==> src/rtl/motor_ramp_ctrl.sv <==
// rtl/motor_ramp_ctrl.sv - soft-start / reversal speed ramp for the motor PWM stage
// Slews speed toward the effective target once per tick; reversals pass through zero and a dead time.
module motor_ramp_ctrl #(
    parameter int STEP_DIV    = 1024,
    parameter int STEP        = 4,
    parameter int DEAD_CYCLES = 256
) (
    input  logic       clk,
    input  logic       rst,
    input  logic       enable,
    input  logic [7:0] target,
    input  logic       target_dir,
    input  logic       brake,
    output logic [7:0] speed,
    output logic       dir,
    output logic       at_target
);

    localparam int CW = (STEP_DIV > 1) ? $clog2(STEP_DIV) : 1;
    localparam int DW = (DEAD_CYCLES > 1) ? $clog2(DEAD_CYCLES) : 1;
    localparam logic [CW-1:0] CNT_MAX   = CW'(STEP_DIV - 1);
    localparam logic [DW-1:0] DEAD_LOAD = DW'(DEAD_CYCLES - 1);
    localparam logic [8:0]    STEP9     = 9'(STEP);

    typedef enum logic [1:0] {RUN, REVERSE, DEAD, BRAKE} state_t;

    state_t        state_q, state_d;
    logic [CW-1:0] cnt_q, cnt_d;
    logic [DW-1:0] dead_q, dead_d;
    logic [7:0]    speed_q, speed_d;
    logic          dir_q, dir_d;
    logic          at_target_q, at_target_d;

    logic       tick;
    logic [7:0] eff_target;
    logic [8:0] up9, dn9;
    logic [7:0] ramp_up, ramp_dn, ramp_zero;

    always_comb begin
        tick       = (cnt_q == CNT_MAX);
        cnt_d      = tick ? '0 : cnt_q + 1'b1;
        eff_target = enable ? target : 8'd0;
        // 9-bit sums: bit 8 flags overflow above 255 or borrow below 0
        up9        = {1'b0, speed_q} + STEP9;
        dn9        = {1'b0, speed_q} - STEP9;
        ramp_up    = (up9 > {1'b0, eff_target}) ? eff_target : up9[7:0];
        ramp_dn    = (dn9[8] || (dn9[7:0] < eff_target)) ? eff_target : dn9[7:0];
        ramp_zero  = dn9[8] ? 8'd0 : dn9[7:0];
    end

    always_comb begin
        state_d     = state_q;
        speed_d     = speed_q;
        dir_d       = dir_q;
        dead_d      = dead_q;
        at_target_d = (state_q == RUN) && (speed_q == eff_target) && (dir_q == target_dir);
        if (brake) begin
            state_d = BRAKE;
            speed_d = 8'd0;
        end else begin
            case (state_q)
                RUN: begin
                    if (target_dir != dir_q) begin
                        if (speed_q != 8'd0) begin
                            state_d = REVERSE;
                        end else begin
                            state_d = DEAD;
                            dead_d  = DEAD_LOAD;
                        end
                    end else if (tick) begin
                        if (speed_q < eff_target) begin
                            speed_d = ramp_up;
                        end else if (speed_q > eff_target) begin
                            speed_d = ramp_dn;
                        end
                    end
                end
                REVERSE: begin
                    if (target_dir == dir_q) begin
                        state_d = RUN;
                    end else if (tick) begin
                        speed_d = ramp_zero;
                        if (ramp_zero == 8'd0) begin
                            state_d = DEAD;
                            dead_d  = DEAD_LOAD;
                        end
                    end
                end
                DEAD: begin
                    speed_d = 8'd0;
                    if (dead_q == '0) begin
                        state_d = RUN;
                        dir_d   = target_dir;
                    end else begin
                        dead_d = dead_q - 1'b1;
                    end
                end
                BRAKE: begin
                    // brake just released: the full dead time applies before any direction commit
                    speed_d = 8'd0;
                    state_d = DEAD;
                    dead_d  = DEAD_LOAD;
                end
                default: state_d = RUN;
            endcase
        end
    end

    always_ff @(posedge clk or posedge rst) begin
        if (rst) begin
            state_q     <= RUN;
            cnt_q       <= '0;
            dead_q      <= '0;
            speed_q     <= 8'd0;
            dir_q       <= 1'b0;
            at_target_q <= 1'b0;
        end else begin
            state_q     <= state_d;
            cnt_q       <= cnt_d;
            dead_q      <= dead_d;
            speed_q     <= speed_d;
            dir_q       <= dir_d;
            at_target_q <= at_target_d;
        end
    end

    assign speed     = speed_q;
    assign dir       = dir_q;
    assign at_target = at_target_q;

endmodule
==> config.mk <==
export PLATFORM = ihp-sg13g2
export DESIGN_NAME = motor_ramp_ctrl
export DESIGN_NICKNAME = d
export VERILOG_FILES = /design/src/rtl/motor_ramp_ctrl.sv
export SDC_FILE = /design/constraint.sdc
export NUM_CORES = 1
export LEC_CHECK = 0
export ABC_AREA = 1
export BUFFER_PORTS_ARGS = -buffer_cell sg13g2_buf_2
export CAP_MARGIN = 10
export CORE_UTILIZATION = 64
export DETAILED_ROUTE_END_ITERATION = 6
export PLACE_DENSITY_LB_ADDON = 0.2
export SYNTH_ARGS = -nofsm -noshare
export SYNTH_HDL_FRONTEND = slang
export SYNTH_SLANG_ARGS = --single-unit
==> constraint.sdc <==
create_clock -name clk -period 3.31 [get_ports clk]
set_clock_uncertainty 0.15 [all_clocks]
set_input_delay 0.1655 -clock clk [delete_from_list [all_inputs] [get_ports clk]]
set_output_delay 0.1655 -clock clk [all_outputs]
set_load 0.02 [all_outputs]
* Word level (Yosys, flattened, before mapping)
Index checks and enable logic that the tools add are counted.
** Operators by class
- $add $sub $neg :: 4
- Order comparisons :: 4
- Eq/ne operators :: 23
- Multiplexer cells :: 28
- Bitwise operators :: 1
- Reduce and logical (&&, ||, !) cells :: 12
** Operators with widths (number)
- $mux 8 :: 17
- $pmux 8 s4 :: 1
- $pmux 8 s3 :: 1
- $logic_not 8->1 :: 2
- $lt 8x8->1 :: 2
- $ne 3x3->1 const B :: 5
- $mux 2 :: 7
- $add 10x1->10 const B :: 1
- $eq 10x10->1 const B :: 1
- $mux 10 :: 1
- $ne 2x2->1 const B :: 5
- $add 8x3->9 const B :: 1
- $gt 9x8->1 :: 1
- $sub 8x3->9 const B :: 1
- $eq 8x8->1 :: 1
- $gt 8x8->1 :: 1
- $ne 4x4->1 const B :: 2
- $pmux 2 s4 :: 1
- $reduce_bool 8->1 :: 1
- $sub 8x1->8 const B :: 1
- $reduce_and 7->1 :: 1
- $reduce_and 5->1 :: 1
- $eq 2x2->1 const B :: 2
- $ne 4x2->1 const B :: 1
- other kinds (12) :: 14
** Word-level totals
- Bits in registers :: 30
- Bits of input ports :: 13
- Output and inout bits :: 10
- Logic and storage cells :: 78

* Depth between registers and ports, before layout
Gate-level depths: netlist of run 1.
- Depth after elaboration :: 10
- Gate-level depth with buffers :: 21

* Worst setup path after synthesis of run 1
Ideal clock, no wire load.
- Path kind :: register to register
- From :: register speed_q[3], in the netlist speed[3]
- To :: register speed_q[0], in the netlist speed[0]
- Library setup time :: 129 ps
- Arrival time :: 1404 ps
- Slack :: 1627 ps
- Stages on the path, launching flop included :: 16
- Clock period less this slack :: 1683 ps
- Cell sequence :: dfrbpq_1 > nand2_1 > nor2_1 > inv_1 > nor2_1 > inv_1 > nor2_1 > xnor2_1 > a22oi_1 > nand2_1 > nand2_2 > nand2_1 > inv_1 > o21ai_1 > nand2_1 > o21ai_1
** Between the ends
- Word-level cells in the longest chain between the ends :: 10
- Elaborated cells between the ends (all ways) :: 20
- Classes of those cells :: add/sub (2); order compare (4); eq/ne (1); mux (11); reduce/logical (2)
** Ends and longest elaborated chain
- start: declaration :: RTL line 30 : logic [7:0] speed_q, speed_d;
- start signal: assignment :: RTL line 121 : speed_q <= speed_d;
- $sub 8x3->9 :: RTL line 45 : dn9 = {1'b0, speed_q} - STEP9;
- $lt 8x8->1 :: RTL line 47 : ramp_dn = (dn9[8] || (dn9[7:0] < eff_target)) ? eff_target : dn9[7:0];
- $logic_or 1x1->1 :: RTL line 47
- $mux 8 :: RTL line 47
- $mux 8 :: RTL line 73 : end else if (speed_q > eff_target) begin
- $mux 8 :: RTL line 71 : if (speed_q < eff_target) begin
- $mux 8 :: RTL line 70 : end else if (tick) begin
- $mux 8 :: RTL line 63 : if (target_dir != dir_q) begin
- $pmux 8 s3 :: RTL line 61 : case (state_q)
- $mux 8 :: RTL line 57 : if (brake) begin
Parallel ways exist; a longest one is shown, timed or not. The select of a mux whose other input is x is not followed.
A chain may end at the register's enable or synchronous reset.

* Worst setup path in the final report of run 1
- From :: register speed_q[2], in the netlist speed[2]
- To :: register dead_q[6]
** Between the ends
- Word-level cells in the longest chain between the ends :: 5
- Elaborated cells between the ends (all ways) :: 7
- Classes of those cells :: add/sub (1); eq/ne (2); mux (1); reduce/logical (3)
** Ends and longest elaborated chain
- $sub 8x3->9 :: RTL line 45
- $mux 8 :: RTL line 48 : ramp_zero = dn9[8] ? 8'd0 : dn9[7:0];
- $logic_not 8->1 :: RTL line 83 : if (ramp_zero == 8'd0) begin
- $ne 2x2->1 (no source line)
- $reduce_and 7->1 (no source line) (*)
- end signal: assignment :: RTL line 113 : dead_q <= '0;
- end signal: assignment :: RTL line 120 : dead_q <= dead_d;
- end: declaration :: RTL line 29 : logic [DW-1:0] dead_q, dead_d;
Mark *: on every way between the ends. The rest lies on a longest branch, timed or not.

==> results of run 1 <==
## tightest hold or removal path, cell delays in order
cell and delay [ns]:
buf_2 0.06, nand2_1 0.05, o21ai_1 0.06
## per-stage QoR
stage	worst slack (ns)	std cells	utilization (%)	hold slack (ns)
detailed placement	1.17	346	70.5	0.123
CTS	1.32	357	72.9	0.00210
global placement	1.18	346	70.5	0.119
floorplan	1.63	319	-	0.109
global route	1.09	357	72.9	0.00233
finish	1.29	357	72.9	0.0120
## power by group
| group | switching, mW | total (mW) | internal, mW |
|---|---|---|---|
| Sequential | 0.0516 | 0.613 | 0.561 |
| Combinational | 0.417 | 0.620 | 0.202 |
| Clock | 0.0796 | 0.181 | 0.101 |
| Total | 0.548 | 1.41 | 0.865 |
## registers in the layout, indices dropped and copies added (netlist names)
name       count
at_target      1
cnt_q         10
dead_q         8
dir            1
speed          8
state_q        2
## layer usage
| layer | wire length (um) | global-route usage [%] | up-vias |
|---|---|---|---|
| Metal3 | 3000 | 13.0 | 50 |
| Metal1 | - | - | 1124 |
| Metal4 | 211 | 0.151 | 0 |
| Metal5 | 0 | 0 | - |
| Metal2 | 3630 | 20.2 | 874 |
## Yosys cell counts (7+ instances only)
| cell type | number |
|---|---|
| a21oi_1 | 34 |
| a22oi_1 | 10 |
| dfrbpq_1 | 30 |
| inv_1 | 46 |
| inv_2 | 8 |
| nand2_1 | 63 |
| nand2_2 | 7 |
| nand3_1 | 11 |
| nor2_1 | 38 |
| o21ai_1 | 28 |
| xnor2_1 | 11 |
## cell type report
class | instances | area [sq um]
clock buffer | 9 | 131
clock inverter | 2 | 10.9
inverter | 57 | 341
timing repair buffer | 28 | 243
fill | 294 | 1590
sequential | 30 | 1470
multi-input combinational | 231 | 2090
## cell families (layout without fill, tap and decap cells)
logic type	Yosys count	in the layout	synth area share (%)
buf+inv	58	96	9.29
compound gates	74	74	17.8
mux	1	1	0.462
simple gates	141	141	29.5
xor+xnor	15	15	5.55
flops	30	30	37.4
## final timing paths
| kind | start | to | slack, ns |
|---|---|---|---|
| worst max-delay path | speed[2] | dead_q[6] | 1.29 |
| worst max register to register | speed[2] | dead_q[6] | 1.29 |
| max in group asynchronous | rst | dead_q[5] | 2.46 |
| worst min register to register | cnt_q[2] | cnt_q[2] | 0.13 |
| min in group asynchronous | rst | cnt_q[8] | 0.05 |
| worst min-delay path | target[0] | speed[0] | 0.01 |
==> flow_summary.toml, run 1 <==
[route]
vias = 2048
ant_nets = 0
wl_per_cell_um = 19.2
drcViolationCount = 0
vias_per_cell = 5.74
finalWirelength_um = 6850
drtIter0Drc = 152
first_pass_iters = 4

[timing]
min_period_ns = 2.02
finalHoldViolCount = 0
max_freq_mhz = 496
post-route-period-util_pct = 60.9
drv_fanout = 0
fin_tns_setup_ns = 0
finalSetupViolations = 0
worst_pin_slew_ns = 0.208
grt_setup_unrepaired = "false"
maxSlewHeadroom_pct = 91.7
slew_viol_final = 0

[final_layout]
fin_area_sq_mm = 0.00429
final_common_cell = "nand2_1"
diodes = 0
nets = 370
layout_common_cells = "nand2_1 (63), inv_1 (48), nor2_1 (38)"
syn_to_final_growth_pct = 9.20
final_layout_size_suffix_gt1_share_pct = 16.5

[min_path]
hold_class = "primary input to flip-flop"
hold_path_depth = 3

[global_route]
overflow = 0
grt_pass1_wl_um = 11800
antenna_found_initial = 0
first_global_vias = 2139
grt_use_total_pct = 8.10
grt_max_degree = 9

[power]
power_mw = 1.41
cellPowerDensity_mw_per_mm2 = 330
power.leakage_nw = 121
ir_worst_vdd_uv = 4440

[setup_path]
cp_common_cell = "nor2_2"
path_delay_family = "simple AND/OR/NAND/NOR gates"
cp.arrival_ns = 1.95
cp.buffers_inverters = 3
r2r_cells = 14
cp_slowest_stage_delay_ns = 0.26
slowest_stage = "dfrbpq_1"
path_depth = 14
crit_path_cell_trace = "nor2_2 > nand2_1 > nor2_1 > inv_1 > nor2_1 > inv_1 > nor2_2 > nand3_1 > a21oi_1 > nand3_1 > nor2_2 > inv_4 > nor2_2 > a22oi_1"
criticalPathCategory = "flip-flop to flip-flop"
worst-path-max-fanout = 7
crit_path_end_kind = "flip-flop"
cp-start-kind = "flip-flop"
required_ns = 3.24

[cts]
clk_pin_slew_ns = 0.04
clock_sinks = 30
cts_max_level = 3
postCtsHoldBufs = 0
clockBufferDepth = 2
clk_latency_ns = 0.21
root_buffer = "buf_4"
cts_buffers = 9
post_cts_resized = 0
post-cts-setup-buffers = 0
cts_tree = "done"

[die]
n_tap_cell = 0
die_h_um = 113
rows = 20
start_util_pct = 66.8
core_sq_mm = 0.00588
die_area_sq_mm = 0.0128
die_w_um = 113
io_pins = 23

[placement]
hpwl_um = 5610
placed_area_sq_mm = 0.00415
gp_congestion = 0.480
io_buffers = 22

[logic_synthesis]
ys_ff_latch = 30
synthCells = 319
synth_flop_cell = "dfrbpq_1"
syn-num-nets = 332
synth_area_per_cell_sq_um = 12.3
syn_area_sq_mm = 0.00393
synth-seq-area-share_pct = 37.4
yosys.area.top_type_share_pct = 37.4
synth_top_area_cell = "dfrbpq_1"
yosys_warnings = 1
ys_types = 26
yosys-top-cells-area = "dfrbpq_1 (37%), nand2_1 (12%), a21oi_1 (7.9%)"

[run_status]
outcome = "finished clean"

[run]
maxCapViolCount = 0
(Power assumes the default switching activity.)
==> run 2, diff against run 1 <==
Settings changed: CORE_UTILIZATION 64 to 60.
Clock period 3.31 ns to 2 ns, I/O delays scaled along.
==> run 2 against run 1 <==
Via count increased by 4.2%. Final cell count increased by 4.5%. Critical path depth increased by 1. Core utilization decreased by 2.7 points. Non-clock buffer count increased by 16. Global-route usage decreased by 0.53 points. Wire length increased by 4.7%. Register-to-register slack got worse by 1.1 ns. Sequential cell count unchanged. Clock-buffer cell count unchanged. Worst hold slack improved by 0.025 ns. Maximum frequency increased by 8.8%. Largest cell class unchanged. Largest power group unchanged.
==> flow_summary.toml, run 2 (synthesis results as in run 1) <==
[run_status]
outcome = "finished clean"

[run]
maxCapViolCount = 0

[route]
drcViolationCount = 0
wl_per_cell_um = 19.2
drtIter0Drc = 97
finalWirelength_um = 7170
first_pass_iters = 4
vias = 2135
ant_nets = 0
vias_per_cell = 5.72

[setup_path]
criticalPathCategory = "flip-flop to flip-flop"
crit_path_end_kind = "flip-flop"
cp.arrival_ns = 1.79
cp-start-kind = "flip-flop"
cp.buffers_inverters = 2
cp_slowest_stage_delay_ns = 0.20
cp_common_cell = "nor2b_2"
crit_path_cell_trace = "nand3_1 > nor2b_2 > nand2_2 > nor2b_2 > nand2_2 > nor2b_2 > nand2_2 > nor2b_2 > inv_2 > o21ai_1 > nand3_1 > nor2_2 > inv_4 > nor2_2 > a22oi_1"
required_ns = 1.94
path_delay_family = "simple AND/OR/NAND/NOR gates"
r2r_slack_ns = 0.15
slowest_stage = "dfrbpq_2"
worst-path-max-fanout = 6

[global_route]
first_global_vias = 2200
antenna_found_initial = 0
overflow = 0
grt_pass1_wl_um = 11800
grt_max_degree = 9
grt_use_total_pct = 7.57

[timing]
worst_pin_slew_ns = 0.221
drv_fanout = 0
timing.hold.ws_ns = 0.0369
fin_tns_setup_ns = 0
maxSlewHeadroom_pct = 91.2
finalSetupViolations = 0
post-route-period-util_pct = 92.7
min_period_ns = 1.85
max_freq_mhz = 539
setup_ws_ns = 0.146
finalHoldViolCount = 0
slew_viol_final = 0
grt_setup_unrepaired = "false"

[final_layout]
syn_to_final_growth_pct = 13.8
largest_reg_flops = 10
fin_area_sq_mm = 0.00447
final_layout_size_suffix_gt1_share_pct = 18.2
nets = 386
top_register = "cnt_q"
diodes = 0
fill_cells = 333
layout_common_cells = "nand2_1 (62), inv_1 (48), nor2_1 (38)"
final_common_cell = "nand2_1"

[die]
die_h_um = 116
io_pins = 23
core_sq_mm = 0.00636
die_area_sq_mm = 0.0134
rows = 21
start_util_pct = 61.7
die_w_um = 116
n_tap_cell = 0

[cts]
clockBufferDepth = 2
clk_latency_ns = 0.22
cts_tree = "done"
clock_sinks = 30
clk_pin_slew_ns = 0.03
root_buffer = "buf_4"
cts_buffers = 9
cts_max_level = 3

[min_path]
hold_class = "primary input to asynchronous set/reset pin"

[placement]
gp_congestion = 0.480
hpwl_um = 5730
io_buffers = 22
pre_cts_slack_ns = 0.0447
placed_area_sq_mm = 0.00420

[power]
cellPowerDensity_mw_per_mm2 = 541
ir_worst_vdd_uv = 7570
power.leakage_nw = 140
run 2: cell types whose count changed in the layout (fill, tap and decap cells not counted), moves of 2 or more:
| cell | delta |
|---|---|
| dfrbpq_1 | -3 |
| dlygate4sd3_1 | +4 |
| buf_2 | +2 |
| a21oi_1 | -2 |
| a21oi_2 | +2 |
| dfrbpq_2 | +3 |
| buf_1 | +10 |
run 2: per-stage QoR:
stage / std cells / total power [mW] / util, %
floorplan: 319 / 1.78 / -
global placement: 354 / 2.05 / 66.1
detailed placement: 354 / 2.06 / 66.1
CTS: 369 / 2.37 / 69.3
global route: 373 / 2.61 / 70.2
finish: 373 / 2.41 / 70.2
run 2: cell type report:
class / count / area (sq um) / area share [%]
Multi-Input combinational cell: 231 / 2110 / 47.2
Sequential cell: 30 / 1480 / 33.0
Timing Repair Buffer: 44 / 399 / 8.94
Inverter: 57 / 341 / 7.64
Clock buffer: 9 / 131 / 2.92
Clock inverter: 2 / 10.9 / 0.244
run 2: what timing repair did:
action,in CTS,in global routing
endpoints found under the setup margin,0,11
hold endpoints to repair,6,0
setup buffers,0,4
hold buffers,4,0
resized for setup,0,9
run 2: final timing paths:
kind,cells after the start,end,startpoint
setup / recovery,15,dead_q[6],cnt_q[0]
setup reg to reg,15,dead_q[6],cnt_q[0]
hold reg to reg,1,cnt_q[0],cnt_q[0]
hold / removal,2,dead_q[5],rst
min in group clk,4,speed[0],enable
max in group asynchronous,4,cnt_q[0],rst
run 2: routing by layer:
| layer | wire length (um) | GRT usage (%) | vias to the layer above |
|---|---|---|---|
| Metal1 | - | - | 1153 |
| Metal2 | 3640 | 18.1 | 942 |
| Metal3 | 3380 | 12.8 | 40 |
| Metal4 | 153 | 0 | 0 |
| Metal5 | 0 | 0 | - |
run 2: worst register-to-register path, stage by stage (launching register included):
cell and delay (ns):
dfrbpq_2 0.20, nand3_1 0.15, nor2b_2 0.11, nand2_2 0.08, nor2b_2 0.08, nand2_2 0.07, nor2b_2 0.08, nand2_2 0.07
nor2b_2 0.06, inv_2 0.03, o21ai_1 0.11, nand3_1 0.14, nor2_2 0.17, inv_4 0.06, nor2_2 0.08, a22oi_1 0.07
run 2: report_power, final:
part,internal [mW],switching [mW]
logic,0.378,0.744
clock network,0.167,0.134
registers,0.931,0.0599
total,1.48,0.938
